This run uses the ASAP7 PDK with modified .lib files. The gates' delay, capacitance and power values were changed, so the results differ from those of the original ASAP7. The other PDK files (.lef, .gds, wire RC) are unchanged.

File: src/rtl/latency_timer.sv
// Programmable cycle timer for modelling cache/memory access latency.
// A start pulse launches a run of lim_reg cycles; done marks the final cycle.
module latency_timer #(
    parameter int WIDTH         = 4,
    parameter int DEFAULT_LIMIT = 8
) (
    input  logic             clk,
    input  logic             reset,
    input  logic             start,
    input  logic [WIDTH-1:0] limit,
    input  logic             periodic,
    input  logic             hold,
    input  logic             abort,
    output logic [WIDTH-1:0] out_val,
    output logic             busy,
    output logic             done,
    output logic             overrun
);

    localparam logic [WIDTH-1:0] DEF_LIM = WIDTH'(DEFAULT_LIMIT);
    localparam logic [WIDTH-1:0] ONE     = WIDTH'(1);

    typedef enum logic {IDLE, COUNT} state_t;

    state_t           state_reg, state_next;
    logic [WIDTH-1:0] cnt_reg, cnt_next;
    logic [WIDTH-1:0] lim_reg, lim_next;
    logic             per_reg, per_next;
    logic             overrun_reg, overrun_next;

    logic [WIDTH-1:0] start_lim;
    logic             terminal;

    assign start_lim = (limit == '0) ? DEF_LIM : limit;
    assign terminal  = (state_reg == COUNT) && (cnt_reg == lim_reg);

    always_ff @(posedge clk) begin
        if (reset) begin
            state_reg   <= IDLE;
            cnt_reg     <= '0;
            lim_reg     <= DEF_LIM;
            per_reg     <= 1'b0;
            overrun_reg <= 1'b0;
        end else begin
            state_reg   <= state_next;
            cnt_reg     <= cnt_next;
            lim_reg     <= lim_next;
            per_reg     <= per_next;
            overrun_reg <= overrun_next;
        end
    end

    always_comb begin
        state_next   = state_reg;
        cnt_next     = cnt_reg;
        lim_next     = lim_reg;
        per_next     = per_reg;
        overrun_next = 1'b0;
        case (state_reg)
            IDLE: begin
                // abort outranks a simultaneous start even when idle
                if (start && !abort) begin
                    lim_next   = start_lim;
                    per_next   = periodic;
                    cnt_next   = ONE;
                    state_next = COUNT;
                end
            end
            COUNT: begin
                if (abort) begin
                    cnt_next   = '0;
                    state_next = IDLE;
                end else if (terminal) begin
                    // hold is deliberately ignored here so done is a single pulse
                    if (start) begin
                        lim_next = start_lim;
                        per_next = periodic;
                        cnt_next = ONE;
                    end else if (per_reg) begin
                        cnt_next = ONE;
                    end else begin
                        cnt_next   = '0;
                        state_next = IDLE;
                    end
                end else begin
                    overrun_next = start;
                    if (!hold) begin
                        cnt_next = cnt_reg + ONE;
                    end
                end
            end
            default: begin
                cnt_next   = '0;
                state_next = IDLE;
            end
        endcase
    end

    assign out_val = cnt_reg;
    assign busy    = (state_reg == COUNT);
    assign done    = terminal;
    assign overrun = overrun_reg;

endmodule
File: config.mk
export PLATFORM = asap7
export DESIGN_NAME = latency_timer
export DESIGN_NICKNAME = d
export VERILOG_FILES = /design/src/rtl/latency_timer.sv
export SDC_FILE = /design/constraint.sdc
export NUM_CORES = 1
export LEC_CHECK = 0
export ABC_AREA = 1
export BUFFER_PORTS_ARGS = -buffer_cell BUFx2_ASAP7_75t_R
export CELL_PAD_IN_SITES_DETAIL_PLACEMENT = 0
export CELL_PAD_IN_SITES_GLOBAL_PLACEMENT = 1
export CORE_MARGIN = 1
export CORE_UTILIZATION = 44
export CORNER = TC
export DETAILED_ROUTE_END_ITERATION = 8
export PLACE_DENSITY = 0.88
export SLEW_MARGIN = 20
export SYNTH_ARGS = -nofsm -noshare
export SYNTH_HDL_FRONTEND = slang
export SYNTH_SLANG_ARGS = --single-unit
export TC_NLDM_LIB_FILES = /design/modified/asap7sc7p5t_AO_RVT_TT_nldm_211120.lib /design/modified/asap7sc7p5t_INVBUF_RVT_TT_nldm_220122.lib /design/modified/asap7sc7p5t_OA_RVT_TT_nldm_211120.lib /design/modified/asap7sc7p5t_SIMPLE_RVT_TT_nldm_211120.lib /design/modified/asap7sc7p5t_SEQ_RVT_TT_nldm_220123.lib
File: constraint.sdc
# times in ps, capacitances in fF
create_clock -name clk -period 160 [get_ports clk]
set_input_delay 8 -clock clk [delete_from_list [all_inputs] [get_ports clk]]
set_output_delay 8 -clock clk [all_outputs]
set_load 2 [all_outputs]
File: asap7_excerpts/config.mk
# Excerpt of asap7/config.mk
# The design's config.mk overrides what is set with ?=.
export DONT_USE_CELLS          = *x1p*_ASAP7* *xp*_ASAP7*
export DONT_USE_CELLS          += SDF* ICG*
export PLACE_DENSITY ?= 0.60
export MIN_ROUTING_LAYER       ?= M2
export MIN_CLK_ROUTING_LAYER   ?= M4
export MAX_ROUTING_LAYER       ?= M7
File: asap7_excerpts/tech.lef
# Excerpt of asap7/lef/asap7_tech_1x_201209.lef
LAYER M2
  TYPE ROUTING ;
  DIRECTION HORIZONTAL ;
  WIDTH 0.018 ;
  PITCH 0.045 0.036 ;
END M2
LAYER M3
  TYPE ROUTING ;
  DIRECTION VERTICAL ;
  PITCH 0.036 ;
  WIDTH 0.018 ;
END M3
LAYER M4
  TYPE ROUTING ;
  DIRECTION HORIZONTAL ;
  PITCH 0.048 ;
  WIDTH 0.024 ;
END M4
LAYER M5
  TYPE ROUTING ;
  DIRECTION VERTICAL ;
  PITCH 0.048 ;
  WIDTH 0.024 ;
END M5
LAYER M6
  TYPE ROUTING ;
  DIRECTION HORIZONTAL ;
  PITCH 0.064 ;
  WIDTH 0.032 ;
END M6
LAYER M7
  TYPE ROUTING ;
  DIRECTION VERTICAL ;
  PITCH 0.064 ;
  WIDTH 0.032 ;
  TYPE ROUTING ;
  DIRECTION VERTICAL ;
END M7
# Excerpt of asap7/lef/asap7sc7p5t_28_R_1x_220121a.lef
SITE asap7sc7p5t
  CLASS CORE ;
  SIZE 0.054 BY 0.270 ;
END asap7sc7p5t
File: asap7_excerpts/setRC.tcl
# Excerpt of asap7/setRC.tcl
# kohm/um and fF/um, for estimates until the routed wires are extracted.
set_layer_rc -layer M2 -resistance 4.62311E-02 -capacitance 1.84542E-01
set_layer_rc -layer M3 -resistance 3.63251E-02 -capacitance 1.53955E-01
set_layer_rc -layer M4 -resistance 2.03083E-02 -capacitance 1.89434E-01
set_layer_rc -layer M5 -resistance 1.93005E-02 -capacitance 1.71593E-01
set_layer_rc -layer M6 -resistance 1.18619E-02 -capacitance 1.76146E-01
set_layer_rc -layer M7 -resistance 1.25311E-02 -capacitance 1.47030E-01
set_wire_rc -signal -resistance 3.23151E-02 -capacitance 1.73323E-01
set_wire_rc -clock -resistance 5.13971E-02 -capacitance 1.44549E-01
File: asap7_excerpts/modified/cells.lib
/* Modified .lib (not the original ASAP7 values) */
/* An excerpt, not the whole library; the values are the modified ones that the flow read. It holds,
   for a selection of cell families, the type with the most instances after synthesis of the first
   run. It also covers part of the worst setup path after layout of the first run. Some of that
   path's arcs have their delay table, with only the index points near the path's slews and loads.
   The other tables are samples, cut to their first index points. Units and nominal conditions, the
   same in each file, are given once. Everything else is left out. */
/* /design/modified/asap7sc7p5t_AO_RVT_TT_nldm_211120.lib (modified) */
library (asap7sc7p5t_AO_RVT_TT_nldm_211120) {
  delay_model : table_lookup;
  capacitive_load_unit (1,ff);
  leakage_power_unit : "1pW";
  time_unit : "1ps";
  voltage_unit : "1V";
  nom_voltage : 0.7;
  lu_table_template (delay_template_7x7_x1) {
    variable_1 : input_net_transition;
    variable_2 : total_output_net_capacitance;
  }
  power_lut_template (power_template_7x7_x1) {
    variable_1 : input_transition_time;
    variable_2 : total_output_net_capacitance;
  }
  cell (AOI21x1_ASAP7_75t_R) {
    area : 0.11664;
    leakage_power () {
      value : 99.028;
    }
    pin (Y) {
      direction : output;
      function : "(!A1 * !B) + (!A2 * !B)";
      timing () {
        related_pin : "A1";
        timing_sense : negative_unate;
        timing_type : combinational;
        cell_rise (delay_template_7x7_x1) {
          index_1 ("5, 10");
          index_2 ("1.44, 2.88, 5.76");
          values ( \
            "6.74012, 9.76085, 15.7044", \
            "7.40707, 10.4582, 16.4311" \
          );
        }
      }
      internal_power () {
        related_pin : "B";
        when : "(!A1 * !A2)";
        rise_power (power_template_7x7_x1) {
          index_1 ("5, 10, 20");
          index_2 ("0.36, 0.72");
          values ( \
            "0.421071, 0.427623", \
            "0.411534, 0.419683", \
            "0.411099, 0.410998" \
          );
        }
      }
    }
    pin (A1) {
      direction : input;
      capacitance : 0.801014;
      rise_capacitance : 0.791158;
      fall_capacitance : 0.801014;
    }
    pin (A2) {
      direction : input;
      capacitance : 0.693568;
      rise_capacitance : 0.693568;
      fall_capacitance : 0.692975;
    }
    pin (B) {
      direction : input;
      capacitance : 0.816746;
      rise_capacitance : 0.816746;
      fall_capacitance : 0.815328;
    }
  }
}
/* /design/modified/asap7sc7p5t_INVBUF_RVT_TT_nldm_220122.lib (modified) */
library (asap7sc7p5t_INVBUF_RVT_TT_nldm_211120) {
  lu_table_template (delay_template_7x7_x1) {
    variable_1 : input_net_transition;
    variable_2 : total_output_net_capacitance;
  }
  cell (BUFx12f_ASAP7_75t_R) {
    area : 0.26244;
    leakage_power () {
      value : 867.658;
    }
    pin (Y) {
      direction : output;
      function : "A";
    }
    pin (A) {
      direction : input;
      capacitance : 1.68687;
      rise_capacitance : 1.68687;
      fall_capacitance : 1.68582;
    }
  }
  cell (BUFx2_ASAP7_75t_R) {
    area : 0.0729;
    pin (Y) {
      direction : output;
      function : "A";
      timing () {
        related_pin : "A";
        timing_sense : positive_unate;
        timing_type : combinational;
        cell_rise (delay_template_7x7_x1) {
          index_1 ("5, 10, 20");
          index_2 ("1.44, 2.88");
          values ( \
            "13.5399, 16.1908", \
            "14.9612, 17.5564", \
            "17.5441, 20.1569" \
          );
        }
      }
    }
    pin (A) {
      direction : input;
      capacitance : 0.384681;
      rise_capacitance : 0.384681;
      fall_capacitance : 0.384646;
    }
  }
  cell (INVx1_ASAP7_75t_R) {
    area : 0.04374;
    leakage_power () {
      value : 28.6489;
    }
    pin (Y) {
      direction : output;
      function : "!A";
    }
    pin (A) {
      direction : input;
      capacitance : 0.657124;
      rise_capacitance : 0.657124;
      fall_capacitance : 0.656826;
    }
  }
  cell (INVx6_ASAP7_75t_R) {
    area : 0.11664;
    pin (Y) {
      direction : output;
      function : "!A";
      timing () {
        related_pin : "A";
        timing_sense : negative_unate;
        timing_type : combinational;
        cell_rise (delay_template_7x7_x1) {
          index_1 ("20, 40");
          index_2 ("5.76, 11.52");
          values ( \
            "8.37566, 11.3363", \
            "11.2479, 15.3394" \
          );
        }
      }
    }
    pin (A) {
      direction : input;
      capacitance : 3.69139;
      rise_capacitance : 3.69139;
      fall_capacitance : 3.69031;
    }
  }
}
/* /design/modified/asap7sc7p5t_OA_RVT_TT_nldm_211120.lib (modified) */
library (asap7sc7p5t_OA_RVT_TT_nldm_211120) {
  lu_table_template (delay_template_7x7_x1) {
    variable_1 : input_net_transition;
    variable_2 : total_output_net_capacitance;
  }
  cell (OAI21x1_ASAP7_75t_R) {
    area : 0.11664;
    leakage_power () {
      value : 75.6459;
    }
    pin (Y) {
      direction : output;
      function : "(!A1 * !A2) + (!B)";
      timing () {
        related_pin : "A1";
        timing_sense : negative_unate;
        timing_type : combinational;
        cell_rise (delay_template_7x7_x1) {
          index_1 ("5, 10");
          index_2 ("0.72, 1.44");
          values ( \
            "6.30228, 8.04065", \
            "7.22765, 8.98347" \
          );
        }
      }
    }
    pin (A1) {
      direction : input;
      capacitance : 1.09015;
      rise_capacitance : 1.09015;
      fall_capacitance : 1.07511;
    }
    pin (A2) {
      direction : input;
      capacitance : 0.933447;
      rise_capacitance : 0.933447;
      fall_capacitance : 0.933374;
    }
    pin (B) {
      direction : input;
      capacitance : 1.22568;
      rise_capacitance : 1.22358;
      fall_capacitance : 1.22568;
    }
  }
}
/* /design/modified/asap7sc7p5t_SIMPLE_RVT_TT_nldm_211120.lib (modified) */
library (asap7sc7p5t_SIMPLE_RVT_TT_nldm_211120) {
  lu_table_template (delay_template_7x7_x1) {
    variable_1 : input_net_transition;
    variable_2 : total_output_net_capacitance;
  }
  power_lut_template (power_template_7x7_x1) {
    variable_1 : input_transition_time;
    variable_2 : total_output_net_capacitance;
  }
  cell (AND3x1_ASAP7_75t_R) {
    area : 0.08748;
    leakage_power () {
      value : 113.859;
    }
    pin (Y) {
      direction : output;
      function : "(A * B * C)";
      timing () {
        related_pin : "A";
        timing_sense : positive_unate;
        timing_type : combinational;
        cell_rise (delay_template_7x7_x1) {
          index_1 ("10, 20, 40");
          index_2 ("0.72, 1.44");
          values ( \
            "14.6154, 17.0281", \
            "16.421, 18.7644", \
            "19.4909, 21.9047" \
          );
        }
      }
    }
    pin (A) {
      direction : input;
      capacitance : 0.518984;
      rise_capacitance : 0.51841;
      fall_capacitance : 0.518984;
    }
    pin (B) {
      direction : input;
      capacitance : 0.486653;
      rise_capacitance : 0.486653;
      fall_capacitance : 0.476169;
    }
    pin (C) {
      direction : input;
      capacitance : 0.486015;
      rise_capacitance : 0.486015;
      fall_capacitance : 0.474564;
    }
  }
  cell (NAND2x1_ASAP7_75t_R) {
    area : 0.08748;
    leakage_power () {
      value : 85.7614;
    }
    pin (Y) {
      direction : output;
      function : "(!A) + (!B)";
      timing () {
        related_pin : "B";
        timing_sense : negative_unate;
        timing_type : combinational;
        cell_fall (delay_template_7x7_x1) {
          index_1 ("5, 10, 20");
          index_2 ("0.72, 1.44");
          values ( \
            "3.78293, 5.02267", \
            "4.72336, 5.95921", \
            "5.92516, 7.6031" \
          );
        }
      }
      internal_power () {
        related_pin : "B";
        rise_power (power_template_7x7_x1) {
          index_1 ("5, 10");
          index_2 ("0.72, 1.44, 2.88");
          values ( \
            "0.267575, 0.278219, 0.28684", \
            "0.257048, 0.265388, 0.275034" \
          );
        }
      }
    }
    pin (A) {
      direction : input;
      capacitance : 0.722834;
      rise_capacitance : 0.722834;
      fall_capacitance : 0.696399;
    }
    pin (B) {
      direction : input;
      capacitance : 0.722942;
      rise_capacitance : 0.721855;
      fall_capacitance : 0.722942;
    }
  }
  cell (NOR2x1_ASAP7_75t_R) {
    area : 0.08748;
    leakage_power () {
      value : 63.1884;
    }
    pin (Y) {
      direction : output;
      function : "(!A * !B)";
      timing () {
        related_pin : "A";
        timing_sense : negative_unate;
        timing_type : combinational;
        cell_rise (delay_template_7x7_x1) {
          index_1 ("5, 10");
          index_2 ("0.72, 1.44, 2.88");
          values ( \
            "6.64724, 8.65669, 12.6153", \
            "7.72415, 9.74946, 13.7287" \
          );
        }
      }
    }
    pin (A) {
      direction : input;
      capacitance : 0.951292;
      rise_capacitance : 0.915556;
      fall_capacitance : 0.951292;
    }
    pin (B) {
      direction : input;
      capacitance : 0.966321;
      rise_capacitance : 0.966321;
      fall_capacitance : 0.963974;
    }
  }
  cell (XNOR2x2_ASAP7_75t_R) {
    area : 0.16038;
    leakage_power () {
      value : 205.787;
    }
    pin (Y) {
      direction : output;
      function : "(A * B) + (!A * !B)";
      timing () {
        related_pin : "A";
        timing_sense : positive_unate;
        timing_type : combinational;
        when : "B";
        cell_rise (delay_template_7x7_x1) {
          index_1 ("5, 10, 20");
          index_2 ("1.44, 2.88, 5.76");
          values ( \
            "11.6189, 13.5798, 16.9472", \
            "12.2315, 14.1922, 17.5602", \
            "13.4244, 15.3785, 18.734" \
          );
        }
      }
    }
    pin (A) {
      direction : input;
      capacitance : 0.700312;
      rise_capacitance : 0.697243;
      fall_capacitance : 0.700312;
    }
    pin (B) {
      direction : input;
      capacitance : 0.677051;
      rise_capacitance : 0.677051;
      fall_capacitance : 0.601754;
    }
  }
}
/* /design/modified/asap7sc7p5t_SEQ_RVT_TT_nldm_220123.lib (modified) */
library (asap7sc7p5t_SEQ_RVT_TT_nldm_220123) {
  lu_table_template (delay_template_7x7) {
    variable_1 : input_net_transition;
    variable_2 : total_output_net_capacitance;
  }
  power_lut_template (passive_power_template_7x1) {
    variable_1 : input_transition_time;
  }
  cell (DFFHQNx1_ASAP7_75t_R) {
    area : 0.2916;
    leakage_power () {
      value : 179.195;
    }
    pin (QN) {
      direction : output;
      function : "IQN";
    }
    pin (CLK) {
      direction : input;
      capacitance : 0.422515;
      rise_capacitance : 0.422276;
      fall_capacitance : 0.422515;
      internal_power () {
        when : "(!D * !QN)";
        fall_power (passive_power_template_7x1) {
          index_1 ("5, 10, 20");
          values ( \
            "0.573837, 0.570405, 0.564506" \
          );
        }
      }
    }
    pin (D) {
      direction : input;
      capacitance : 0.497352;
      rise_capacitance : 0.497352;
      fall_capacitance : 0.494578;
    }
    ff (IQN,IQNN) {
      clocked_on : "CLK";
      next_state : "!D";
    }
  }
  cell (DFFHQNx2_ASAP7_75t_R) {
    area : 0.30618;
    pin (QN) {
      direction : output;
      function : "IQN";
      timing () {
        related_pin : "CLK";
        timing_sense : non_unate;
        timing_type : rising_edge;
        cell_fall (delay_template_7x7) {
          index_1 ("5, 10, 20");
          index_2 ("5.76, 11.52");
          values ( \
            "57.1872, 68.0316", \
            "58.569, 69.4148", \
            "61.1815, 72.0279" \
          );
        }
      }
    }
    pin (CLK) {
      direction : input;
      capacitance : 0.422625;
      rise_capacitance : 0.422625;
      fall_capacitance : 0.422319;
    }
    pin (D) {
      direction : input;
      capacitance : 0.497536;
      rise_capacitance : 0.497536;
      fall_capacitance : 0.494728;
    }
    ff (IQN,IQNN) {
      clocked_on : "CLK";
      next_state : "!D";
    }
  }
}
# results with the modified .lib
# Use of the excerpt's cells after synthesis of the first run

Cells by type:

| library cell                  | number | area of all instances (um2) |
|---|---|---|
| AOI21x1                       | 18     | 2.100 |
| INVx1                         | 15     | 0.656 |
| DFFHQNx1                      | 11     | 3.208 |
| NAND2x1                       | 10     | 0.875 |
| NOR2x1                        | 8      | 0.700 |
| XNOR2x2                       | 5      | 0.802 |
| OAI21x1                       | 3      | 0.350 |
| BUFx12f                       | 2      | 0.525 |
| AND3x1                        | 2      | 0.175 |
| INVx6                         | 1      | 0.117 |
| BUFx2                         | 1      | 0.073 |
| types not in the excerpt (12) | 24     | 3.543 |
| all cells                     | 100    | 13.122 |

# Slew, load and delay along the final worst setup path of the first run

Loads are pin plus wire capacitance. Wire resistance can move a delay away from a plain table lookup.

Path type: reg2out
Clock arrival at the launching flip-flop: 29.6 ps

Arc by arc:

| library cell | arc       | edge in and out | input wire delay (ps) | input transition (ps) | load capacitance (fF) | arc delay (ps) |
|---|---|---|---|---|---|---|
| DFFHQNx2     | CLK -> QN | rise -> fall    | 0.0                   | 15.7                  | 5.92                  | 60.2 |
| INVx6        | A -> Y    | fall -> rise    | 0.5                   | 33.0                  | 3.05                  | 8.5 |
| NAND2x1      | B -> Y    | rise -> fall    | 0.3                   | 9.0                   | 0.86                  | 4.8 |
| AOI21x1      | A1 -> Y   | fall -> rise    | 0.1                   | 5.3                   | 3.61                  | 11.1 |
| AND3x1       | A -> Y    | rise -> rise    | 0.5                   | 20.5                  | 0.44                  | 15.6 |
| BUFx2        | A -> Y    | rise -> rise    | 0.0                   | 6.5                   | 2.21                  | 15.3 |

Data arrival time: 146.5 ps
Required time: 152.0 ps
Slack: 5.5 ps

# results with the modified .lib
==> results.txt, run 1 <==
- Status: finished clean
- The number of nets handed over by synthesis was 110.
* Area fraction in compound gates after synthesis: 0.302
* Class of the most critical hold timing path: input port to flop
* Cell area after synthesis: between 10 and 15 µm²
- The worst setup path is of the flop to output port kind.
- The endpoint identified for the worst register-to-register timing path is lim_reg[2].
- Maximum clock rate: ~6.5 GHz
* Mean routed wirelength per cell: about 1.3 µm
- Xor and xnor area share after synthesis: 0.100
* Placeable core region: about 28 µm²
- The share of synthesized area in the top cell type comes to 0.244.
- Maximum Capacitance Violations: 0
* Synthesized netlist cell count: 100
- Of the total power, registers draw 0.432.
- For this block, the initial DRC count from the detailed router was 0.
* Top cells by area in the synthesized netlist: DFFHQNx1 24%, AOI21x1 16%, AOI211x1 6.7%, NAND2x1 6.7%, XNOR2x2 6.1%
- Worst Hold Launch: periodic
* Number of cells on the worst reg-to-reg path: 9
- The initial utilization of the core area, before any placement, comes to 0.474.
- CTS HTree Levels: 1
- 1st-pass router iterations: 1
* Worst Max-Slew Pin Slew: 49.6 ps
* Hold endpoint: per_reg
- Fin Setup TNS: 0 ps
- Leaving out fill and tap cells, the most frequent cell in the layout is BUFx2.
* Gp weighted congestion: between 0.4 and 0.5
* Final worst path period need: about 150 ps
* Critical Path Fanout Max: 5
- Type of element launching the critical path: flop
* Die Ht: 7.46 µm
- Total of endpoints with negative setup slack in the final report: 0
* CTS Root Buffer Type: BUFx2
- Buffers added to address setup during post-CTS repair amount to 0.
- Syn. warnings: 1
- Clock-pin slew was measured on the worst setup and hold paths at 16 ps.
* Hold Fails Final Rpt: 0
- The worst-case IR drop observed on VDD is about 0.0056 V.
* Arithmetic-cell share of the synthesized area counting full adders, half adders and majority gates: 0
* Pins over their slew limit: 0
- The die covers roughly 56 µm².
- Family with the most delay on the worst path: flip-flops
* Count of clock tree sinks: 11
- Number of design rule violations left after detail routing: 0
- The share of the Yosys chip area taken by registers is 0.244.
- Hold is met by ~1.7 ps.
- For this run, the post-layout net count is 140.
- Endpoint type of the worst setup path: output port
* Count of nets left with antenna violations after detail routing: 0
- In this run the power spent charging and discharging nets is 0.0000579 W.
- Global route total overflow: 0
* Largest net degree at the start of global routing: 10
* Power density cells: 13,300 nW/µm²
- Dividing the detail-routed via count by the number of cells gives approximately 5.5.
- The share of total power dissipated in combinational logic is 0.301.
- The routed design has 215 µm of wire.
- Dividing the final minimum period by the clock period gives 0.966.
- Fraction of power consumed by the clock network: 0.266
- N_diodes: 0
* Worst-path cell chain: INVx6 -> NAND2x1 -> AOI21x1 -> AND3x1 -> BUFx2
* Num CTS Buffers: 3
- STA puts the critical path data required time at about 150 ps.
* #FFs+latches synth: 11
- Internal power summed over all cells: around 0.00015 W
- Global routing usage summed across all routing layers: 0.0516
- The critical path contains buffers and inverters numbering 2 combined.
* Switching share of power: 0.272
- Slack of the worst reg-to-reg path: about 9.5 ps
- Row Count: 19
- The die is roughly 7.5 µm wide.
* Simple-gate share of the synthesized area: 0.204
* Cell count of the worst hold path: 4
* Share of cells above drive strength 1: 0.403
* Dpl hpwl: 180 µm
- In this run the count of I/O pins placed on the die edge is 17.
* Commonest cells after routing, fill and taps aside: 29 x BUFx2, 18 x AOI21x1, 15 x INVx1
- First-pass GRT wire length: between 300 and 400 µm
- Of all cell types, the one taking the most synthesized area is DFFHQNx1.
- After synthesis, the largest family of logic cells by area is compound AO/OA/AOI/OAI gates.
- Max-Slew Margin vs Limit: 0.845
* CTS tree: done
* PortBufs: 16
- Insertion delay to the later sink of the worst-skew pair: between 20 and 30 ps
- On the worst path, the slowest cell contributes a delay of between 60 and 70 ps.
- Critical R2R Launch: out_val[2]
- Synthesis instantiated 23 different standard cells from the library.
* FILL cells: about 160
- Growth of design area from synthesis to finish: 22.1%
- The clock arrives with ~1.5 ps of skew.
* Arrival time reported for the critical path endpoint: approximately 150 ps
- Via Count: approximately 930
- In this run the deepest clock path goes through 2 buffers.
- The via count of the first global-routing pass came to 879.
- Static leakage: 11.7 nW
- The slowest stage of the critical path belongs to the cell DFFHQNx2.
- Averaged over all synthesized cells, the footprint is approximately 0.13 µm².
* Unrepaired setup endpoints after global routing: false
==> metrics by stage <==
stage	util	area [µm²]	std cells	total power (W)	setup WS (ps)
final	0.578	16.0	167	0.000213	5.50
after global routing	0.578	16.0	167	0.000219	1.35
after CTS	0.578	16.0	167	0.000214	4.32
after detailed placement	0.541	15.0	153	0.000155	13.0
after global placement	0.541	15.0	153	0.000154	15.9
after floorplan	-	13.1	100	0.000144	23.4
==> area by class of cell <==
cell class	instances	area [µm²]	share of cell area
clock buffer	4	0.306	0.0191
sequential	11	3.22	0.201
tap	38	1.11	0.0692
timing repair buffer	31	2.39	0.149
multi-input combinational	64	7.96	0.497
inverter	19	1.04	0.0646
==> how the worst max path moves through the flow <==
| stage | to | from | cells after the start |
|---|---|---|---|
| detailed placement | lim_reg[2] | out_val[2] | 8 |
| floorplan | lim_reg[2] | out_val[1] | 9 |
| finish | done | out_val[2] | 5 |
| CTS | done | out_val[2] | 5 |
| global placement | lim_reg[2] | out_val[2] | 8 |
| global route | done | out_val[2] | 5 |
==> worst reg2reg max path: cells and delay by family, from the launching register on <==
kind,cells,stage delay [ps]
flip-flops,1,57
AO/OA/AOI/OAI,3,28
buffers and inverters,3,29
AND/OR/NAND/NOR,3,29
==> routing by layer <==
metal  part of all wire  GRT usage  wire length [µm]  vias up
M1                    -          -                 -      370
M2                 0.36      0.103                78      494
M3                 0.52      0.107               111       42
M4                0.084     0.0232                18       19
M5                0.033     0.0177                 7        0
M6                    0          0                 0        0
M7                    0          0                 0        -
==> cells by family (layout without fill, tap and decap cells) <==
logic type	count (synthesis)	after routing
xor gates and xnor gates	8	8
buffers and inverters	25	54
DFF	11	11
and+or+nand+nor	26	26
AOI/OAI and AO/OA	30	30
==> power by group through the flow <==
stage                     Combinational, W  Sequential [W]  Clock (W)
after floorplan                  0.0000517       0.0000927          0
after global placement           0.0000601       0.0000944          0
after detailed placement         0.0000603       0.0000945          0
after CTS                        0.0000643       0.0000920  0.0000576
after global routing             0.0000670       0.0000921  0.0000602
final                            0.0000641       0.0000919  0.0000566
==> timing repair <==
item / CTS / global route
endpoints found under the hold margin: 10 / 0
hold buffers: 10 / 0
endpoints found under the setup margin: 0 / 1
gates resized for setup: 0 / 1
==> cells in the mapped netlist <==
| cell | number |
|---|---|
| AOI21x1 | 18 |
| INVx1 | 15 |
| DFFHQNx1 | 11 |
| NAND2x1 | 10 |
| NOR2x1 | 8 |
| AOI211x1 | 5 |
| XNOR2x2 | 5 |
| NAND2x2 | 3 |
| OAI21x1 | 3 |
| AND3x1 | 2 |
| AO21x1 | 2 |
| AO31x2 | 2 |
| BUFx12f | 2 |
| BUFx4f | 2 |
| INVx2 | 2 |
| NAND3x1 | 2 |
| XOR2x1 | 2 |
| AND2x6 | 1 |
| BUFx2 | 1 |
| BUFx3 | 1 |
| INVx6 | 1 |
| INVx8 | 1 |
| XOR2x2 | 1 |
(Power assumes the default switching activity.)
==> run 2, diff against run 1 <==
==> constraint.sdc (replaced) <==
# times in ps, capacitances in fF
create_clock -name clk -period 165 [get_ports clk]
set_input_delay 8.25 -clock clk [delete_from_list [all_inputs] [get_ports clk]]
set_output_delay 8.25 -clock clk [all_outputs]
set_load 2 [all_outputs]
# results with the modified .lib
==> results.txt, run 2 (synthesis results as in run 1) <==
- Number of global-route vias before repair: 865
- In the final design database the tool counted 140 nets.
* Via Count: between 800 and 900
- Worst Hold Launch: reset
* Commonest cells after routing, fill and taps aside: 31 x BUFx2, 18 x AOI21x1, 15 x INVx1
* Dpl hpwl: about 180 µm
- Clock tree synthesis selected as its root buffer the cell BUFx2.
- The path with the worst hold slack has its endpoint at out_val[2].
- Buffers placed on the I/O ports in this run total 16.
* Mean routed wirelength per cell: 1.29 µm
* Power density cells: roughly 13,000 nW/µm²
- Setup repair after global routing left no endpoint under its margin.
- Class of the most critical hold timing path: input port to flop
- DRC violation total after the first TritonRoute iteration: 12
- Count of nets left with antenna violations after detail routing: 0
- After floorplanning, the core was divided into 19 placement rows.
- In this run the static leakage power is 11.2 nW.
- The clock drives 11 sinks.
- 0 antenna diodes ended up in the layout.
- In the routed design, unresolved DRC markers number 0.
* Most common library cell in the layout ignoring fill and taps: BUFx2
- Fin Setup TNS: 0 ps
- Startpoint-to-endpoint class of the critical path: flop to output port
- Area taken by flip-flops and latches: 3.22 µm²
* Worst-case vdd ir drop: 0.00630 V
* Required time at the worst-slack endpoint: between 150 and 200 ps
* Number of top-level pins: 17
- Entering global routing, the biggest net connects 10 pins.
- After global routing the overflow that remains totals 0.
- The first detailed-routing pass took 2 iterations.
* Worst reg2reg path endpoint: lim_reg[2]
- The clock passes through at most 2 buffers.
* Post-layout total power: between 0.0002 and 0.00025 W
- Post-CTS repair timing setup buffer count: 0
- Max-Slew Margin vs Limit: 0.843
- Type of element launching the critical path: flop
- Summing all multi-input logic gate instances after layout gives approximately 8 µm².
- CTS tree: done
* Hold Fails Final Rpt: 0
- The tool flagged a number of max-cap violations equal to 0.
* Growth of design area from synthesis to finish: 21.4%
- Slack of the worst reg-to-reg path: roughly 11 ps
* Number of cells on the worst reg-to-reg path: 10
* Clock transition time at the flip-flop clock pins of the worst setup and hold paths: between 10 and 15 ps
- Along the worst hold path, the cell count comes to 3.
- After detailed routing, the number of vias per cell comes to approximately 5.1.
- In the final layout, the share of cells above drive strength 1 is 0.403.
- Final worst path period need: 158 ps
- The die is between 7 and 8 µm wide.
- Arrival time reported for the critical path endpoint: roughly 150 ps
- Worst Max-Slew Pin Slew: between 50 and 60 ps
* Gp weighted congestion: roughly 0.48
- The startpoint identified for the worst register-to-register timing path is out_val[1].
* Die Ht: around 7.5 µm
* FILL cells: between 150 and 200
* First-pass GRT wire length: 371 µm
- Critical Path Fanout Max: 5
* Die outline area: between 50 and 60 µm²
- The region available for standard cell placement spans approximately 28 µm².
* Post-Route Skew: ~2.3 ps
* Status: finished clean
* Insertion delay to the later sink of the worst-skew pair: 30 ps
- Pins over their slew limit: 0
- The final layout contains routed wiring with a total length of approximately 220 µm.
* Maximum clock rate: 6.35 GHz
- Ratio of final minimum period to clock period: 0.955
* CTS HTree Levels: 1
* Endpoint type of the worst setup path: output port
- Num CTS Buffers: 3
- The initial utilization of the core area, before any placement, comes to 0.474.
- Across every metal layer, demand over resource in global routing totals 0.0525.
- Setup violations remaining at the end of the flow were counted as 0.
run 2: changes by cell type in the layout (fill, tap and decap cells not counted):
| cell | change |
|---|---|
| BUFx2 | +2 |
| BUFx3 | -1 |
| BUFx6f | -1 |
run 2: layout make-up:
cell class | instances | area share
Timing Repair Buffer | 31 | 0.145
Clock buffer | 4 | 0.0192
Tap cell | 38 | 0.0695
Multi-Input combinational cell | 64 | 0.500
Inverter | 19 | 0.0650
Sequential cell | 11 | 0.202
run 2: worst max-delay path, cell delays in order, from the launching register on:
cell and delay, ps:
DFFHQNx2 62, INVx6 9, NAND2x1 5, AOI21x1 11, AND3x1 16, BUFx2 15
run 2: timing repair:
item	CTS	global route
hold endpoints to repair	10	1
hold buffers	11	1
endpoints found under the setup margin	0	1
gates resized for setup	0	1
run 2: stage by stage:
step,cell area [µm²],hold slack [ps],util,instances,setup slack [ps]
after floorplan,13.1,8.16,-,100,28.4
after global placement,14.7,21.8,0.532,151,16.8
after detailed placement,14.7,22.3,0.532,151,13.9
after CTS,15.8,0.0301,0.572,166,5.38
after global routing,15.9,1.83,0.575,167,2.28
final,15.9,1.80,0.575,167,7.50
run 2: power breakdown:
part | switching (W) | internal (W) | leakage, nW | total (W)
clock network | 0.0000240 | 0.0000309 | 0.325 | 0.0000549
logic | 0.0000275 | 0.0000347 | 8.95 | 0.0000622
registers | 0.00000466 | 0.0000847 | 1.95 | 0.0000893
total | 0.0000562 | 0.000150 | 11.2 | 0.000206
run 2: how the worst max path moves through the flow:
stage | startpoint | end | cells after the start
after detailed placement | out_val[2] | lim_reg[2] | 8
after global routing | out_val[1] | lim_reg[2] | 10
final | out_val[2] | done | 5
after floorplan | out_val[1] | lim_reg[2] | 9
after global placement | out_val[2] | lim_reg[2] | 8
after CTS | out_val[2] | done | 5
run 2: metal layers:
| layer | up-vias | global-route usage | routed length (µm) |
|---|---|---|---|
| M7 | - | 0 | 0 |
| M6 | 0 | 0 | 0 |
| M5 | 0 | 0.0281 | 12 |
| M4 | 17 | 0.0203 | 12 |
| M3 | 28 | 0.108 | 111 |
| M2 | 437 | 0.0999 | 80 |
| M1 | 369 | - | - |
==> run 3, diff against run 2 <==
--- a/config.mk
+++ b/config.mk
@@ -5,15 +5,16 @@
 export SDC_FILE = /design/constraint.sdc
 export NUM_CORES = 1
 export LEC_CHECK = 0
-export ABC_AREA = 1
+export ABC_AREA = 0
 export BUFFER_PORTS_ARGS = -buffer_cell BUFx2_ASAP7_75t_R
 export CELL_PAD_IN_SITES_DETAIL_PLACEMENT = 0
 export CELL_PAD_IN_SITES_GLOBAL_PLACEMENT = 1
 export CORE_MARGIN = 1
-export CORE_UTILIZATION = 44
+export CORE_UTILIZATION = 40
 export CORNER = TC
 export DETAILED_ROUTE_END_ITERATION = 8
-export PLACE_DENSITY = 0.88
+export PLACE_DENSITY = 0.86
+export SETUP_SLACK_MARGIN = 30.0
 export SLEW_MARGIN = 20
 export SYNTH_ARGS = -nofsm -noshare
 export SYNTH_HDL_FRONTEND = slang
# results with the modified .lib
==> results.txt, run 3 <==
* Cell occurring most often along the worst timing path: BUFx6f
- Of the total power, the clock network draws 0.289.
- After detailed routing, the wire length on M2 is 73 µm.
* Dpl hpwl: between 100 and 150 µm
* Starting density of the core: 0.424
* Growth of design area from synthesis to finish: 40.9%
* Uppermost metal layer occupied by signal nets: M5
* Count of nets left with antenna violations after detail routing: 0
* Placeable core region: about 22 µm²
* Max-Slew Margin vs Limit: 0.896
- Status: finished clean
* Insertion delay to the later sink of the worst-skew pair: 30 ps
* Post-Route Skew: between 1 and 1.5 ps
- Counting every net in the synthesized netlist gives 86.
- At the pin with the least slew margin, the transition time is 33.2 ps.
- Row Count: 17
- Die outline area: approximately 47 µm²
* Leading area contributor after synthesis: DFFHQNx1
- Dividing the final minimum period by the clock period gives 0.979.
- 1st-pass router iterations: 2
- DP Worst Slack: 4.63 ps
* Commonest cells after routing, fill and taps aside: 23 x BUFx2, 11 x INVx1, 11 x DFFHQNx1, 11 x BUFx3, 7 x OR3x1
* Most common library cell in the layout ignoring fill and taps: BUFx2
- The final layout contains 120 nets.
- The mapped netlist covers roughly 9.3 µm².
- DRC violation total after the first TritonRoute iteration: 15
- Maximum clock rate: approximately 6.2 GHz
- Power density cells: between 10,000 and 15,000 nW/µm²
- Entering global routing, the biggest net connects 10 pins.
* Number of design rule violations left after detail routing: 0
- Averaged over all synthesized cells, the footprint is 0.123 µm².
- Summed over all cells, the static leakage comes to around 12 nW.
- The congestion estimate from routability-driven global placement came to between 0.4 and 0.5.
- Clock buffer depth: 2
- After layout, the minimum clock period comes to around 160 ps.
- Wirelength, routed: about 190 µm
* Number of cells on the worst reg-to-reg path: 6
- Post-layout total power: 0.000191 W
- Largest stage delay, worst path: 45 ps
* CTS tree: done
* Ys async rst share: 0
- In this run the worst path has a maximum fanout of 6.
* Area share of the largest cell type after synthesis: 0.343
- Buffers inserted during clock tree synthesis total 3.
* Startpoint-to-endpoint class of the critical path: flop to flop
- Area occupied by multi-input gates: ~5.1 µm²
- In this run the horizontal extent of the chip is 6.83 µm.
- Setup violations remaining at the end of the flow were counted as 0.
* Fin Setup TNS: 0 ps
- Fill cells in the final layout number 137.
* M3 wire len: roughly 93 µm
* #FFs+latches synth: 11
- Worst-path cell chain: XNOR2x2 -> AND4x1 -> BUFx6f -> BUFx6f -> OR5x1 -> INVx1
- Final std cell area, no fill: 13.2 µm²
- Global routing usage summed across all routing layers: 0.0547
- For this run, the number of Yosys warnings is 1.
- 0 antenna diodes ended up in the layout.
- The share of the Yosys chip area taken by registers is 0.343.
- Most frequent cell after synthesis: INVx1
* Placed cell areas: ~11 µm²
- Synth cell types: 20
* Arrival time reported for the critical path endpoint: 183 ps
* CTS Root Buffer Type: BUFx2
- Worst-case vdd ir drop: between 0.004 and 0.005 V
- In this run the vertical extent of the chip is between 6 and 7 µm.
- Comb pwr share: 0.254
* Clock transition time at the flip-flop clock pins of the worst setup and hold paths: between 15 and 20 ps
- STA classifies the critical path startpoint as a flop.
- For this design the top-level I/O count stands at 17.
- On the critical path, the stage with the largest delay is an instance of DFFHQNx1.
- The analysis attributes to net switching a power of between 0.00004 and 0.00005 W.
- The min-delay analysis places its worst path in the category input port to flop.
* Global route total overflow: 0
* Minimum hold slack: around 4.1 ps
- Hold Fails Final Rpt: 0
- Top cells by area in the synthesized netlist: DFFHQNx1 34%, OR3x1 6.6%, OA211x2 6.2%, INVx1 5.6%, AOI21x1 5.0%
* Share of cells above drive strength 1: 0.468
* Commonest register cell after synthesis: DFFHQNx1
- The first global-routing pass estimated roughly 300 µm of wire.
- After detailed routing, the number of vias per cell comes to 5.24.
* Commonest cells in the synthesized netlist: 12 x INVx1, 11 x DFFHQNx1, 7 x OR3x1
* PortBufs: 16
* Count of clock tree sinks: 11
- Post-layout worst setup margin: 3.51 ps
* Cell count of the worst hold path: 3
* Synthesized netlist cell count: 76
- Across all layers, the routed design uses between 700 and 800 vias.
- After detailed routing, the average wire length per cell comes to 1.31 µm.
* Switching share of power: 0.241
- Required time at the worst-slack endpoint: 187 ps
- Setup repair after global routing could not meet its margin everywhere.
- The final-report max-slew violation count was 0.
* Number of global-route vias before repair: between 700 and 800
* Area taken by flip-flops and latches: about 3.2 µm²
* Internal power summed over all cells: ~0.00015 W
- Across the run, the number of max-cap violations was 0.
- Fraction of power consumed by sequential logic: 0.457
- The routed design uses roughly 15 µm of M4 wire.
* CTS HTree Levels: 1
* Endpoint type of the worst setup path: flop
run 3: cell count changes in the layout (fill, tap and decap cells not counted), moves of 5 or more:
| cell | change |
|---|---|
| AOI211x1 | -5 |
| AOI21x1 | -14 |
| BUFx2 | -8 |
| BUFx3 | +7 |
| BUFx6f | +5 |
| NAND2x1 | -5 |
| NOR2x1 | -5 |
| OA211x2 | +5 |
| OR3x1 | +7 |
run 3: area by class of cell:
cell class,count,share of cell area
Clock buffer,4,0.0233
Inverter,12,0.0410
Multi-Input combinational cell,47,0.384
Sequential cell,11,0.244
Tap cell,34,0.0753
Timing Repair Buffer,35,0.233
run 3: power by group through the flow:
stage	clock network (W)	registers (W)	logic (W)
after global routing	0.0000575	0.0000876	0.0000503
after floorplan	0	0.0000886	0.0000339
after CTS	0.0000556	0.0000873	0.0000472
after global placement	0	0.0000898	0.0000390
final	0.0000552	0.0000874	0.0000485
after detailed placement	0	0.0000898	0.0000391
run 3: worst max-delay path, delay by kind of cell, from the launching register on:
kind	cells	cell delay [ps]
flops	1	44
simple gates	2	54
buf+inv	3	35
xor+xnor	1	19
run 3: worst paths after layout:
| path | startpoint | to | slack, ps |
|---|---|---|---|
| setup / recovery | out_val[2] | overrun | 4 |
| hold / removal | reset | lim_reg[3] | 4 |
| setup reg to reg | out_val[2] | overrun | 4 |
| hold reg to reg | per_reg | per_reg | 55 |
run 3: routing by layer:
metal | vias up | global-route usage
M7 | - | 0
M6 | 0 | 0
M5 | 0 | 0.0195
M4 | 10 | 0.0372
M3 | 27 | 0.102
M2 | 395 | 0.111
M1 | 318 | -
run 3: metrics by stage:
step,util,instances
finish,0.597,143
global placement,0.512,125
floorplan,-,76
global route,0.597,143
CTS,0.588,143
detailed placement,0.512,125
run 3: timing repair:
item,4_1_cts,5_1_grt
hold endpoints to repair,8,0
setup endpoints to repair,13,14
setup buffers,7,0
resized for setup,5,5
hold buffers,6,0
pin swaps,4,3
gates cloned,1,0
run 3: kinds of logic after synthesis:
kind of cell / count (synthesis) / share of synthesized area
simple gates: 25 / 0.248
flops: 11 / 0.343
xor+xnor: 4 / 0.0718
compound gates: 17 / 0.203
buf+inv: 19 / 0.134
